==> src/rtl/hdmi_video_if.sv <==
// Parallel video bus between the timing generator, the pixel source
// and the ADV7513 transmitter.
interface hdmi_video_if;
  logic        pix_req;
  logic [11:0] pix_x;
  logic [10:0] pix_y;
  logic        frame_start;
  logic [23:0] rgb_in;
  logic        hsync;
  logic        vsync;
  logic        de;
  logic [23:0] rgb_out;

  modport master (
    output pix_req, pix_x, pix_y, frame_start,
    output hsync, vsync, de, rgb_out,
    input  rgb_in
  );

  modport slave (
    input  pix_req, pix_x, pix_y, frame_start,
    input  hsync, vsync, de, rgb_out,
    output rgb_in
  );
endinterface

==> src/rtl/hdmi_video_timing.sv <==
// ADV7513 video timing generator with coordinate-based pixel requests.
// Optional colour bars: define HDMI_TEST_PATTERN_EN.
module hdmi_video_timing #(
  parameter int H_ACTIVE = 1280,
  parameter int H_FP     = 110,
  parameter int H_SYNC   = 40,
  parameter int H_BP     = 220,
  parameter int V_ACTIVE = 720,
  parameter int V_FP     = 5,
  parameter int V_SYNC   = 5,
  parameter int V_BP     = 20,
  parameter int HS_POL   = 1,
  parameter int VS_POL   = 1
) (
  input  logic clk,
  input  logic reset,
  input  logic en,
  input  logic pattern_sel,
  output logic active,
  hdmi_video_if.master vid
);
  localparam int H_TOT = H_ACTIVE + H_FP + H_SYNC + H_BP;
  localparam int V_TOT = V_ACTIVE + V_FP + V_SYNC + V_BP;

  localparam logic [11:0] H_A    = 12'(H_ACTIVE);
  localparam logic [11:0] H_LAST = 12'(H_TOT - 1);
  localparam logic [11:0] HS_B   = 12'(H_ACTIVE + H_FP);
  localparam logic [11:0] HS_E   = 12'(H_ACTIVE + H_FP + H_SYNC);
  localparam logic [10:0] V_A    = 11'(V_ACTIVE);
  localparam logic [10:0] V_LAST = 11'(V_TOT - 1);
  localparam logic [10:0] VS_B   = 11'(V_ACTIVE + V_FP);
  localparam logic [10:0] VS_E   = 11'(V_ACTIVE + V_FP + V_SYNC);
  localparam logic HS_P = (HS_POL != 0);
  localparam logic VS_P = (VS_POL != 0);

  localparam logic [0:0] IDLE = 1'b0;
  localparam logic [0:0] RUN  = 1'b1;

  logic [0:0]  state;
  logic [11:0] h;
  logic [10:0] v;

  always_ff @(posedge clk) begin
    if (reset) begin
      state <= IDLE;
      h     <= '0;
      v     <= '0;
    end else begin
      unique case (state)
        IDLE: begin
          if (en) begin
            state <= RUN;
            h     <= '0;
            v     <= '0;
          end
        end
        RUN: begin
          if (h == H_LAST) begin
            h <= '0;
            if (v == V_LAST) begin
              v <= '0;
              if (!en) state <= IDLE;
            end else begin
              v <= v + 11'd1;
            end
          end else begin
            h <= h + 12'd1;
          end
        end
        default: state <= IDLE;
      endcase
    end
  end

  assign active = (state == RUN);

  logic in_act;
  logic hs_c;
  logic vs_c;
  assign in_act = active && (h < H_A) && (v < V_A);
  assign hs_c   = active && (h >= HS_B) && (h < HS_E);
  assign vs_c   = active && (v >= VS_B) && (v < VS_E);

  // Sync flags ride one stage behind the request, next to de
  logic hs_n;
  logic vs_n;

  always_ff @(posedge clk) begin
    if (reset) begin
      vid.pix_req     <= 1'b0;
      vid.pix_x       <= '0;
      vid.pix_y       <= '0;
      vid.frame_start <= 1'b0;
      hs_n            <= 1'b0;
      vs_n            <= 1'b0;
    end else begin
      vid.pix_req     <= in_act;
      vid.pix_x       <= in_act ? h : '0;
      vid.pix_y       <= in_act ? v : '0;
      vid.frame_start <= active && (h == '0) && (v == '0);
      hs_n            <= hs_c;
      vs_n            <= vs_c;
    end
  end

  logic [23:0] rgb_sel;

`ifdef HDMI_TEST_PATTERN_EN
  localparam int BW = (H_ACTIVE / 8 > 0) ? H_ACTIVE / 8 : 1;
  logic [2:0]  bar;
  logic [23:0] bar_rgb;

  always_comb begin
    bar = '0;
    for (int k = 1; k < 8; k++)
      if (vid.pix_x >= 12'(k * BW)) bar = 3'(k);
  end

  always_comb begin
    bar_rgb = 24'h000000;
    unique case (bar)
      3'd0: bar_rgb = 24'hFFFFFF;
      3'd1: bar_rgb = 24'hFFFF00;
      3'd2: bar_rgb = 24'h00FFFF;
      3'd3: bar_rgb = 24'h00FF00;
      3'd4: bar_rgb = 24'hFF00FF;
      3'd5: bar_rgb = 24'hFF0000;
      3'd6: bar_rgb = 24'h0000FF;
      3'd7: bar_rgb = 24'h000000;
      default: bar_rgb = 24'h000000;
    endcase
  end

  assign rgb_sel = pattern_sel ? bar_rgb : vid.rgb_in;
`else
  logic unused_pattern_sel;
  assign unused_pattern_sel = pattern_sel;
  assign rgb_sel = vid.rgb_in;
`endif

  always_ff @(posedge clk) begin
    if (reset) begin
      vid.de      <= 1'b0;
      vid.rgb_out <= '0;
      vid.hsync   <= ~HS_P;
      vid.vsync   <= ~VS_P;
    end else begin
      vid.de      <= vid.pix_req;
      vid.rgb_out <= vid.pix_req ? rgb_sel : '0;
      vid.hsync   <= hs_n ~^ HS_P;
      vid.vsync   <= vs_n ~^ VS_P;
    end
  end
endmodule
==> src/flat_wrapper.sv <==
// flat-port wrapper written by rule: the top's interface ports become plain ports
module hdmi_video_timing_flat 
#(
  parameter int H_ACTIVE = 1280,
  parameter int H_FP     = 110,
  parameter int H_SYNC   = 40,
  parameter int H_BP     = 220,
  parameter int V_ACTIVE = 720,
  parameter int V_FP     = 5,
  parameter int V_SYNC   = 5,
  parameter int V_BP     = 20,
  parameter int HS_POL   = 1,
  parameter int VS_POL   = 1
)
  (clk, reset, en, pattern_sel, active, vid_pix_req, vid_pix_x, vid_pix_y, vid_frame_start, vid_hsync, vid_vsync, vid_de, vid_rgb_out, vid_rgb_in);
  hdmi_video_if vid_i ();
  input  logic clk;
  input  logic reset;
  input  logic en;
  input  logic pattern_sel;
  output logic active;
  output wire logic [$bits(vid_i.pix_req)-1:0] vid_pix_req;
  output wire logic [$bits(vid_i.pix_x)-1:0] vid_pix_x;
  output wire logic [$bits(vid_i.pix_y)-1:0] vid_pix_y;
  output wire logic [$bits(vid_i.frame_start)-1:0] vid_frame_start;
  output wire logic [$bits(vid_i.hsync)-1:0] vid_hsync;
  output wire logic [$bits(vid_i.vsync)-1:0] vid_vsync;
  output wire logic [$bits(vid_i.de)-1:0] vid_de;
  output wire logic [$bits(vid_i.rgb_out)-1:0] vid_rgb_out;
  input wire logic [$bits(vid_i.rgb_in)-1:0] vid_rgb_in;
  assign vid_pix_req = vid_i.pix_req;
  assign vid_pix_x = vid_i.pix_x;
  assign vid_pix_y = vid_i.pix_y;
  assign vid_frame_start = vid_i.frame_start;
  assign vid_hsync = vid_i.hsync;
  assign vid_vsync = vid_i.vsync;
  assign vid_de = vid_i.de;
  assign vid_rgb_out = vid_i.rgb_out;
  assign vid_i.rgb_in = vid_rgb_in;
  hdmi_video_timing #(.H_ACTIVE(H_ACTIVE), .H_FP(H_FP), .H_SYNC(H_SYNC), .H_BP(H_BP), .V_ACTIVE(V_ACTIVE), .V_FP(V_FP), .V_SYNC(V_SYNC), .V_BP(V_BP), .HS_POL(HS_POL), .VS_POL(VS_POL)) u_core (.clk(clk), .reset(reset), .en(en), .pattern_sel(pattern_sel), .active(active), .vid(vid_i));
endmodule
==> config.mk <==
export PLATFORM = asap7
export DESIGN_NAME = hdmi_video_timing_flat
export DESIGN_NICKNAME = d
export VERILOG_FILES = /design/src/rtl/hdmi_video_if.sv /design/src/rtl/hdmi_video_timing.sv /design/src/flat_wrapper.sv
export SDC_FILE = /design/constraint.sdc
export NUM_CORES = 1
export LEC_CHECK = 0
export BUFFER_PORTS_ARGS = -buffer_cell BUFx4_ASAP7_75t_R
export CORE_MARGIN = 1.2
export CORE_UTILIZATION = 29
export CORNER = TC
export DETAILED_ROUTE_END_ITERATION = 7
export PLACE_DENSITY = 0.59
export SLEW_MARGIN = 30
export SYNTH_ARGS = -nofsm -noshare
export SYNTH_HDL_FRONTEND = slang
export SYNTH_SLANG_ARGS = --single-unit
==> constraint.sdc <==
# times in ps, capacitances in fF
create_clock -name clk -period 280 [get_ports clk]
set_input_delay 14 -clock clk [delete_from_list [all_inputs] [get_ports clk]]
set_output_delay 14 -clock clk [all_outputs]
set_load 10 [all_outputs]
# Yosys cells after proc, flatten, opt, wreduce, memory -nomap -nowiden
# Index checks and enable logic that the tools add are counted.
# op_classes
n_eq_ne	4
n_addsub	2
n_bitwise	3
reduce_logical	13
n_mux	11
magnitude_cmp	6
# op_table
cell	count
two-way mux 11 bit	3
less-than comparator 12 x 11 -> 1 bit, second input constant	2
two-way mux 12 bit	2
one-hot mux 12 bit (2 select lines)	1
less-than comparator 11 x 10 -> 1 bit, second input constant	2
one-hot mux 11 bit (2 select lines)	1
adder 12 x 1 -> 12 bit, second input constant	1
equality test 12 x 11 -> 1 bit, second input constant	1
>= comparator 12 x 11 -> 1 bit, second input constant	1
zero test 12 bit	1
adder 11 x 1 -> 11 bit, second input constant	1
equality test 11 x 10 -> 1 bit, second input constant	1
>= comparator 11 x 10 -> 1 bit, second input constant	1
zero test 11 bit	1
logical AND 1 bit	8
!= test 2 bit, second input constant	2
OR reduction 2 bit	2
two-way mux 1 bit	3
NOT 1 bit	3
one-hot mux 1 bit (2 select lines)	1
AND reduction 2 bit	1
# totals
inputBits	28
output_inout_bits	53
regBits	78

# Logic depth before layout (Yosys ltp)
# Gate-level depths: netlist (run 1).
# depth
depth_word	5
ltp_mapped	7
mapped_depth_nobuf	5

# Worst setup path after synthesis (run 1)
# No wires, ideal clock.
# synth_timing
path_kind	reg2reg
startpoint	register u_core.h[7]
endpoint	register u_core.v[6]
period_less_slack_ps	286.5
path_stages_with_launch	6
setup_ps	20.3
arrival_ps	266.2
path_buffers	0
setup_slack_ps	-6.5
path_cell_list	DFFHQNx1 AND5x2 AND5x2 NOR2x1 OAI21x1 OA211x2
# synth_via
elab_chain_cells	3
# synth_lines
item	line	source
start, declared	hdmi_video_timing.sv:40	logic [11:0] h;
start signal, assigned	hdmi_video_timing.sv:67	h <= h + 12'd1;
equality test 12 x 11 -> 1 bit	hdmi_video_timing.sv:58	if (h == H_LAST) begin
!= test 2 bit (no source line)	-	
AND reduction 2 bit (no source line)	-	
end signal, assigned	hdmi_video_timing.sv:64	v <= v + 11'd1;
end, declared	hdmi_video_timing.sv:41	logic [10:0] v;
# Every way passes these cells.
# A chain may end at the register's enable or synchronous reset.

# Worst setup path after layout (run 1)
# layout_timing
startpoint	register u_core.h[3]
endpoint	register u_core.v[6]
# The elaborated chain is that of the path after synthesis.

==> impl.org, run 1 <==
** Yosys
- Top cell type by total area after synthesis :: DFFHQNx1
- Of the total synthesized cell area, the portion taken by AND, OR, NAND and NOR gates is 0.2790.
- Syn Std Cell Area :: 45.30 um^2
- Counting distinct cell types in the post-synthesis netlist gives 31.
- By area, the combinational part of the netlist is dominated by simple AND/OR/NAND/NOR gates.
- Count leader, synth :: DFFHQNx1
- The cell count after synthesis came out at 341.
- Share of flip-flops with an asynchronous set or reset :: 0
- Of the total synthesized cell area, the portion taken by XOR and XNOR cells is 0.01062.
- Leading post-synthesis cells by instance count :: DFFHQNx1, INVx1, AND2x2, NOR2x1, OR3x1
- Fraction of the mapped netlist area in adder cells :: 0
- A synthesized cell averages 0.1328 um^2.
- The share of the Yosys chip area taken by registers is 0.5021.
- Top post-synthesis cells by area :: DFFHQNx1, INVx1, AND2x2, NOR2x1, OR3x1
- For this run, the number of Yosys warnings is 1.
- Most used flip-flop cell after synthesis :: DFFHQNx1
- The post-synthesis compound-gate area fraction was 0.09881.
- Of the post-synthesis cell area, the dominant cell type holds 0.5021.
- FF+latch count, synth :: 78

** Floorplan
- Die Area :: 222.0 um^2
- Effective utilization at floorplan :: 0.3002
- Horizontal die dimension :: 14.90 um
- In this run the core area contains 45 standard-cell rows.
- During I/O placement, the number of pins put on the boundary was 81.
- Floorplan core area :: 150.9 um^2
- From bottom edge to top edge, the die measures 14.90 um.

** CTS
- CTS placed an instance of BUFx4 at the clock tree root.
- Buffer depth of the longest clock path :: 2
- CTS H-Tree Depth :: 3
- CTS sink cnt :: 78
- Clk slew on worst S/H paths :: 24 ps
- Clock Latency Late Sink :: 64 ps
- Number of buffers created by CTS :: 9
- TritonCTS built the clock tree.

** Power and ir drop
- Cell internal power was estimated by the tool at 0.0004699 W.
- The share of total power dissipated in the clock network is 0.348.
- The worst-case IR drop observed on VDD is 2.076 mV.
- Fraction of power spent switching nets :: 0.2410
- Logic pwr share :: 0.112
- Sequential share of power :: 0.540
- The analysis attributes to cell leakage a power of 63.51 nW.
- Power spread over the standard cell area amounts to 9940 nW/um^2.
- Switching power :: 0.0001493 W

** STA
- Part of the cycle the worst path needs :: 0.9750
- Setup TNS Final :: 0 ps
- Headroom to the max-slew limit :: 0.8005
- Hold violation total from the final report :: 0
- Static timing analysis puts the maximum clock frequency at 3663 MHz.
- Post-layout worst setup margin :: 7.009 ps
- Unrepaired setup endpoints after global routing :: false
- The number of max-slew violations in the final report is 0.
- On the final layout, the worst clock skew is 4.661 ps.
- Actual transition at the worst max-transition pin :: 63.83 ps
- Post-route minimum period :: 273.0 ps
- Final Setup Violations :: 0

** Layout
- The layout has 692 filler cells.
- From synthesis to final layout, the design area changed by 37.53%.
- Layout cell share with drive strength beyond 1 :: 0.4749
- The number of antenna diodes in the final layout is 0.
- Final #Nets :: 522

** Global route
- The number of global-route vias before repair was 3133.
- In the global route stage, overall resource usage came out at 0.05371.
- Pin count of the biggest net entering global routing :: 26
- The first global-routing pass estimated 1.523 mm of wire.
- After global routing the overflow that remains totals 0.

** Placement
- Detailed placement finished with a half-perimeter wire length of 690.1 um.
- Final estimated routing congestion in global placement :: 0.5570
- Port Buffer Count :: 79
- Pre-CTS WS :: 8.324 ps

** Critical path
- STA classifies the critical path endpoint as a register.
- Critical path class :: register to register
- Largest fanout on the critical path :: 9
- Data arrives at the worst endpoint at 331 ps.
- STA classifies the critical path startpoint as a register.
- Data required time at the worst endpoint :: 338 ps

** Routing
- After detailed routing, the average wire length per cell comes to 1.608 um.
- The routed design has 947 um of wire.
- The count of nets left with antenna violations once routing finished came out at 0.
- In the routed layout, each cell is associated on average with a via count of 5.467.
- First drt pass iteration count :: 3
- After the first detailed-routing iteration, the DRC count stood at 77.
- DR vias :: 3220
- For this run, design rule violations remaining after detail routing come to 0.

** Status
- Run status :: finished, final reports clean

** Job
- The tool flagged a number of max-cap violations equal to 0.

** Worst hold path
- Class of the tightest hold or removal check :: input pin to register
==> final cells by class <==
class                           instances  area [um^2]  area share
Inverter                               68        2.974     0.04774
Clock inverter                          1       0.1021    0.001638
Tap cell                               90        2.624     0.04212
Sequential cell                        78        22.74      0.3651
Multi-Input combinational cell        175        17.66      0.2834
Clock buffer                           15        1.662     0.02668
Tie cell                                2      0.08748    0.001404
Timing Repair Buffer                  160        14.45      0.2319
==> metrics by stage <==
| stage | total power, W | std cells | area (um^2) | hold slack [ps] | util |
|---|---|---|---|---|---|
| floorplan | 0.0003846 | 342 | 45.40 | 21.03 | - |
| global placement | 0.0004049 | 519 | 56.57 | 45.66 | 0.3749 |
| detailed placement | 0.0004052 | 519 | 56.57 | 45.80 | 0.3749 |
| CTS | 0.0006233 | 587 | 62.13 | 6.990 | 0.4117 |
| global route | 0.0006355 | 589 | 62.30 | 5.012 | 0.4129 |
| finish | 0.0006193 | 589 | 62.30 | 9.382 | 0.4129 |
==> final timing paths <==
check	startpoint	endpoint	slack, ps	depth (start not counted)
setup / recovery	u_core.h[3]	u_core.v[6]	7	5
hold reg to reg	u_core.hs_n	u_core.vid.hsync	49	1
hold / removal	vid_rgb_in[1]	u_core.vid.rgb_out[1]	9	4
setup reg to reg	u_core.h[3]	u_core.v[6]	7	5
==> logic make-up (layout without fill, tap and decap cells) <==
| group | after synthesis | after routing |
|---|---|---|
| buf+inv | 87 | 244 |
| other cells | 1 | 2 |
| flops | 78 | 78 |
| xor+xnor | 3 | 3 |
| simple gates | 132 | 132 |
| compound gates | 40 | 40 |
==> power by group through the flow <==
stage	Sequential, W	Combinational [W]	Clock (W)
5_1_grt	0.000335	0.0000717	0.000229
3_3_place_gp	0.000349	0.0000564	0
6_report	0.000335	0.0000691	0.000216
2_1_floorplan	0.000348	0.0000366	0
4_1_cts	0.000335	0.0000690	0.000220
3_5_place_dp	0.000349	0.0000565	0
==> state kept, by name, summed over array words and instances, names as in the netlist <==
signal / cells
u_core.vid.vsync: 1
u_core.hs_n: 1
u_core.vs_n: 1
u_core.vid.pix_x: 12
u_core.vid.frame_start: 1
u_core.vid.rgb_out: 24
u_core.vid.hsync: 1
u_core.h: 12
u_core.v: 11
u_core.vid.pix_y: 11
u_core.active: 1
u_core.vid.pix_req: 1
u_core.vid.de: 1
==> placed cells by master (no fill, tap or decap), types with 7 or more instances in the layout <==
master / instances
BUFx4: 88
DFFHQNx1: 78
INVx1: 68
BUFx2: 53
AND2x2: 32
NOR2x1: 31
BUFx3: 28
OR3x1: 17
AND3x1: 13
NAND2x1: 12
OAI21x1: 12
OA211x2: 8
OR4x1: 7
==> routing by layer <==
metal / up-vias / track usage / wire, um
M2: 1656 / 0.1256 / 419
M7: - / 0 / 0
M4: 32 / 0.02036 / 76
M3: 160 / 0.09829 / 423
M6: 0 / 0 / 0
M1: 1372 / - / -
M5: 0 / 0.01829 / 28
==> timing repair <==
action,4_1_cts,5_1_grt
hold endpoints to repair,31,0
setup buffers,0,2
endpoints found under the setup margin,0,3
hold buffers,52,0
resized for setup,0,0
==> worst max-delay path, cell delays in order (launching register included) <==
cell and delay, ps:
DFFHQNx1 63, AND5x2 46, AND5x2 59, NOR3x2 20
AO21x2 36, OA211x2 42
No activity file was read; power rests on OpenSTA's default activity.
==> inputs of run 2 (changes only) <==
Settings changed: CAP_MARGIN set to 20, CORE_MARGIN 1.2 to 2.5, CTS_BUF_LIST set to BUFx16f_ASAP7_75t_R.
==> run 2 against run 1 <==
Sequential power rose by 2%. Clock skew decreased by 0.49 ps. Maximum frequency shrank 0.88%. Routed wire length rose by 4.9%. Non-clock buffer count is 26 lower. Die area grew 38%. Clock power up 97%. Setup slack worse by 2.4 ps. Hold slack improved by 1.3 ps. Critical path type unchanged. Highest routed layer unchanged.
==> impl.org, run 2 (same netlist as run 1, synthesis figures left out) <==
** Power and ir drop
- Sequential share of power :: 0.411 (-0.129)
- The peak ir drop on the vdd network was 4.299 mV (+110%).
- The portion of total power attributed to combinational logic came to 0.076 (-0.036).
- The share of total power in the clock network is 0.514 (+0.166).
- Pleak :: 65.63 nW (+3.3%)
- The switching power was 0.0001853 W (+24%).
- The internal cell power is 0.0006437 W (+37%).
- The power density over the cells was 13250 nW/um^2 (+33%).
- Fraction of power spent switching nets :: 0.2235 (-0.01755)

** Routing
- First drt pass iteration count :: 4 (+1)
- Number of remaining DRC errors :: 0 (unchanged)
- The number of nets still failing antenna checks after routing came to 0 (unchanged).
- DR vias :: 3117 (-3.2%)
- The iteration-0 DRC count of the detailed router is 69 (-10%).
- Average vias per placed instance :: 5.536 (+1.3%)
- Overall routed net length :: 993 um (+4.9%)
- The routed length per placed instance was 1.764 um (+9.7%).

** STA
- The share of the clock period used by the worst path was 0.9837 (+0.008699).
- The maximum clock skew at final layout came to 4.170 ps (-0.4906 ps).
- The time the final worst path needs with I/O delays and setup was 275.4 ps (+2.436 ps).
- The post-layout worst setup margin is 4.573 ps (-2.436 ps).
- The number of max-slew violations in the final report came to 0 (unchanged).
- The final hold violation count was 0 (unchanged).
- The top achievable clock speed was 3631 MHz (-0.88%).
- The final setup violation count is 0 (unchanged).
- Actual transition at the worst max-transition pin :: 80.40 ps (+16.57 ps)
- The relative slew slack was 0.7488 (-0.05178).
- Setup repair after global routing could not meet its margin everywhere.

** Placement
- Final estimated routing congestion in global placement :: 0.5454 (-2.1%)
- The estimated wirelength of the detail-placed design is 781 um (+13%).
- The number of buffers inserted by port buffering came to 79 (unchanged).
- Pre-CTS WS :: 4.793 ps (-3.531 ps)

** Job
- Number of maximum-capacitance violations :: 0 (unchanged)

** CTS
- CTS sink cnt :: 78 (unchanged)
- The clock slew seen by the registers of the worst setup and hold paths was 13 ps (-11 ps).
- The maximum clock path buffer count was 2 (unchanged).
- Clock root buffer :: BUFx16f
- CTS tree :: done
- Number of buffers created by CTS :: 9 (unchanged)
- The maximum level of the CTS H-tree is 3 (unchanged).
- Clock Latency Late Sink :: 49 ps (-15 ps)

** Floorplan
- Die Area :: 306.2 um^2 (+38%)
- Floorplan core area :: 150.9 um^2 (unchanged)
- The number of placed I/O pins came to 81 (unchanged).
- The vertical die dimension was 17.50 um (+17%).
- Placement row count :: 45 (unchanged)
- Horizontal die dimension :: 17.50 um (+17%)
- The initial standard-cell utilization of the core was 0.3002 (unchanged).

** Global route
- First-pass GRT wire length :: 1.515 mm (-0.53%)
- Sum of overflow across all layers after global routing :: 0 (unchanged)
- Number of global-route vias before repair :: 2971 (-5.2%)
- Pin count of the biggest net entering global routing :: 26 (unchanged)
- Total routing resource utilization after global routing :: 0.03922 (-0.01449)

** Layout
- The share of layout cells above drive strength 1 was 0.4461 (-0.02886).
- Layout overhead on the synthesized area :: 38.08%
- The final standard cell utilization of the core was 0.4145 (+0.001643).
- The final net count came to 496 (-5.0%).
- The number of flip-flops in the largest register is 24 (unchanged).
- Counting flops per register, the top entry is u_core.vid.rgb_out.
- Ant. Diodes :: 0 (unchanged)
- Most common cell after layout, fill and taps aside :: BUFx4
- Highest-count cells in the layout ignoring fill and taps :: BUFx4, DFFHQNx1, INVx1
- Registers with the most flip-flops :: u_core.vid.rgb_out: 24 flops, u_core.h: 12 flops, u_core.vid.pix_x: 12 flops

** Critical path
- The worst setup path is captured at a register.
- Worst-case register-to-register setup slack :: 5 ps (-2 ps)
- Data required time at the worst endpoint :: 321 ps (-18 ps)
- Worst setup path startpoint :: u_core.active
- The startpoint identified for the worst register-to-register timing path is u_core.active.
- Largest fanout on the critical path :: 9 (unchanged)
- Critical path class :: register to register
- The arrival time reported for the critical path endpoint is 316 ps (-15 ps).
- Crit start category :: register

** Worst hold path
- The worst hold path begins at vid_rgb_in[8].
- Class of the tightest hold or removal check :: input pin to register

** Status
- Run status :: finished, final reports clean
run 2: cell types whose count changed in the layout (fill, tap and decap cells not counted):
cell     before  now
BUFx2        53   25
BUFx10        1    0
BUFx4        88   79
BUFx6f        1    0
BUFx16f       0   11
BUFx3        28   30
INVx2         0    2
INVx5         1    3
BUFx4f        4    0
run 2: worst max-delay path: stages, from the launching register on:
cell	delay (ps)
DFFHQNx1	81
NOR2x1	21
AND5x2	62
NOR3x2	20
AO21x2	38
OA211x2	42
run 2: what timing repair did:
| item | CTS | global route |
|---|---|---|
| gates resized for setup | 0 | 0 |
| hold endpoints to repair | 25 | 0 |
| hold buffers | 25 | 0 |
| setup buffers | 0 | 4 |
| endpoints found under the setup margin | 0 | 3 |
run 2: area by class of cell:
cell class | instances | area [um^2]
Clock buffer | 11 | 3.528
Fill cell | 688 | 88.35
Inverter | 68 | 2.974
Multi-Input combinational cell | 175 | 17.66
Tap cell | 90 | 2.624
Tie cell | 2 | 0.08748
Sequential cell | 78 | 22.74
Timing Repair Buffer | 134 | 12.51
Clock inverter | 5 | 0.4228
run 2: path summary, 6_finish.rpt:
kind,end,cells past startpoint
min,u_core.vid.rgb_out[8],3
max,u_core.v[6],5
min reg2reg,u_core.vid.hsync,1
max reg2reg,u_core.v[6],5
run 2: layer usage:
layer	wire (um)	vias to the layer above	GRT usage
M1	-	1319	-
M2	402	1602	0.08661
M3	428	156	0.07015
M4	108	40	0.01577
M5	53	0	0.02004
M6	0	0	0
M7	0	-	0
run 2: power by group through the flow:
stage / sequential, W / clock [W] / combinational (W)
after floorplan: 0.000348 / 0 / 0.0000366
after global placement: 0.000349 / 0 / 0.0000566
after detailed placement: 0.000349 / 0 / 0.0000567
after CTS: 0.000341 / 0.000429 / 0.0000629
after global routing: 0.000340 / 0.000440 / 0.0000651
final: 0.000341 / 0.000426 / 0.0000626
run 2: per-stage QoR:
step	instances	area [um^2]	setup TNS, ps	hold slack, ps	power, W
final	563	62.55	0	10.68	0.0008290
after global placement	518	56.42	0	45.73	0.0004053
after floorplan	342	45.40	0	21.03	0.0003846
after CTS	559	62.20	0	10.52	0.0008331
after detailed placement	518	56.42	0	45.83	0.0004055
after global routing	563	62.55	-0.7765	9.861	0.0008457
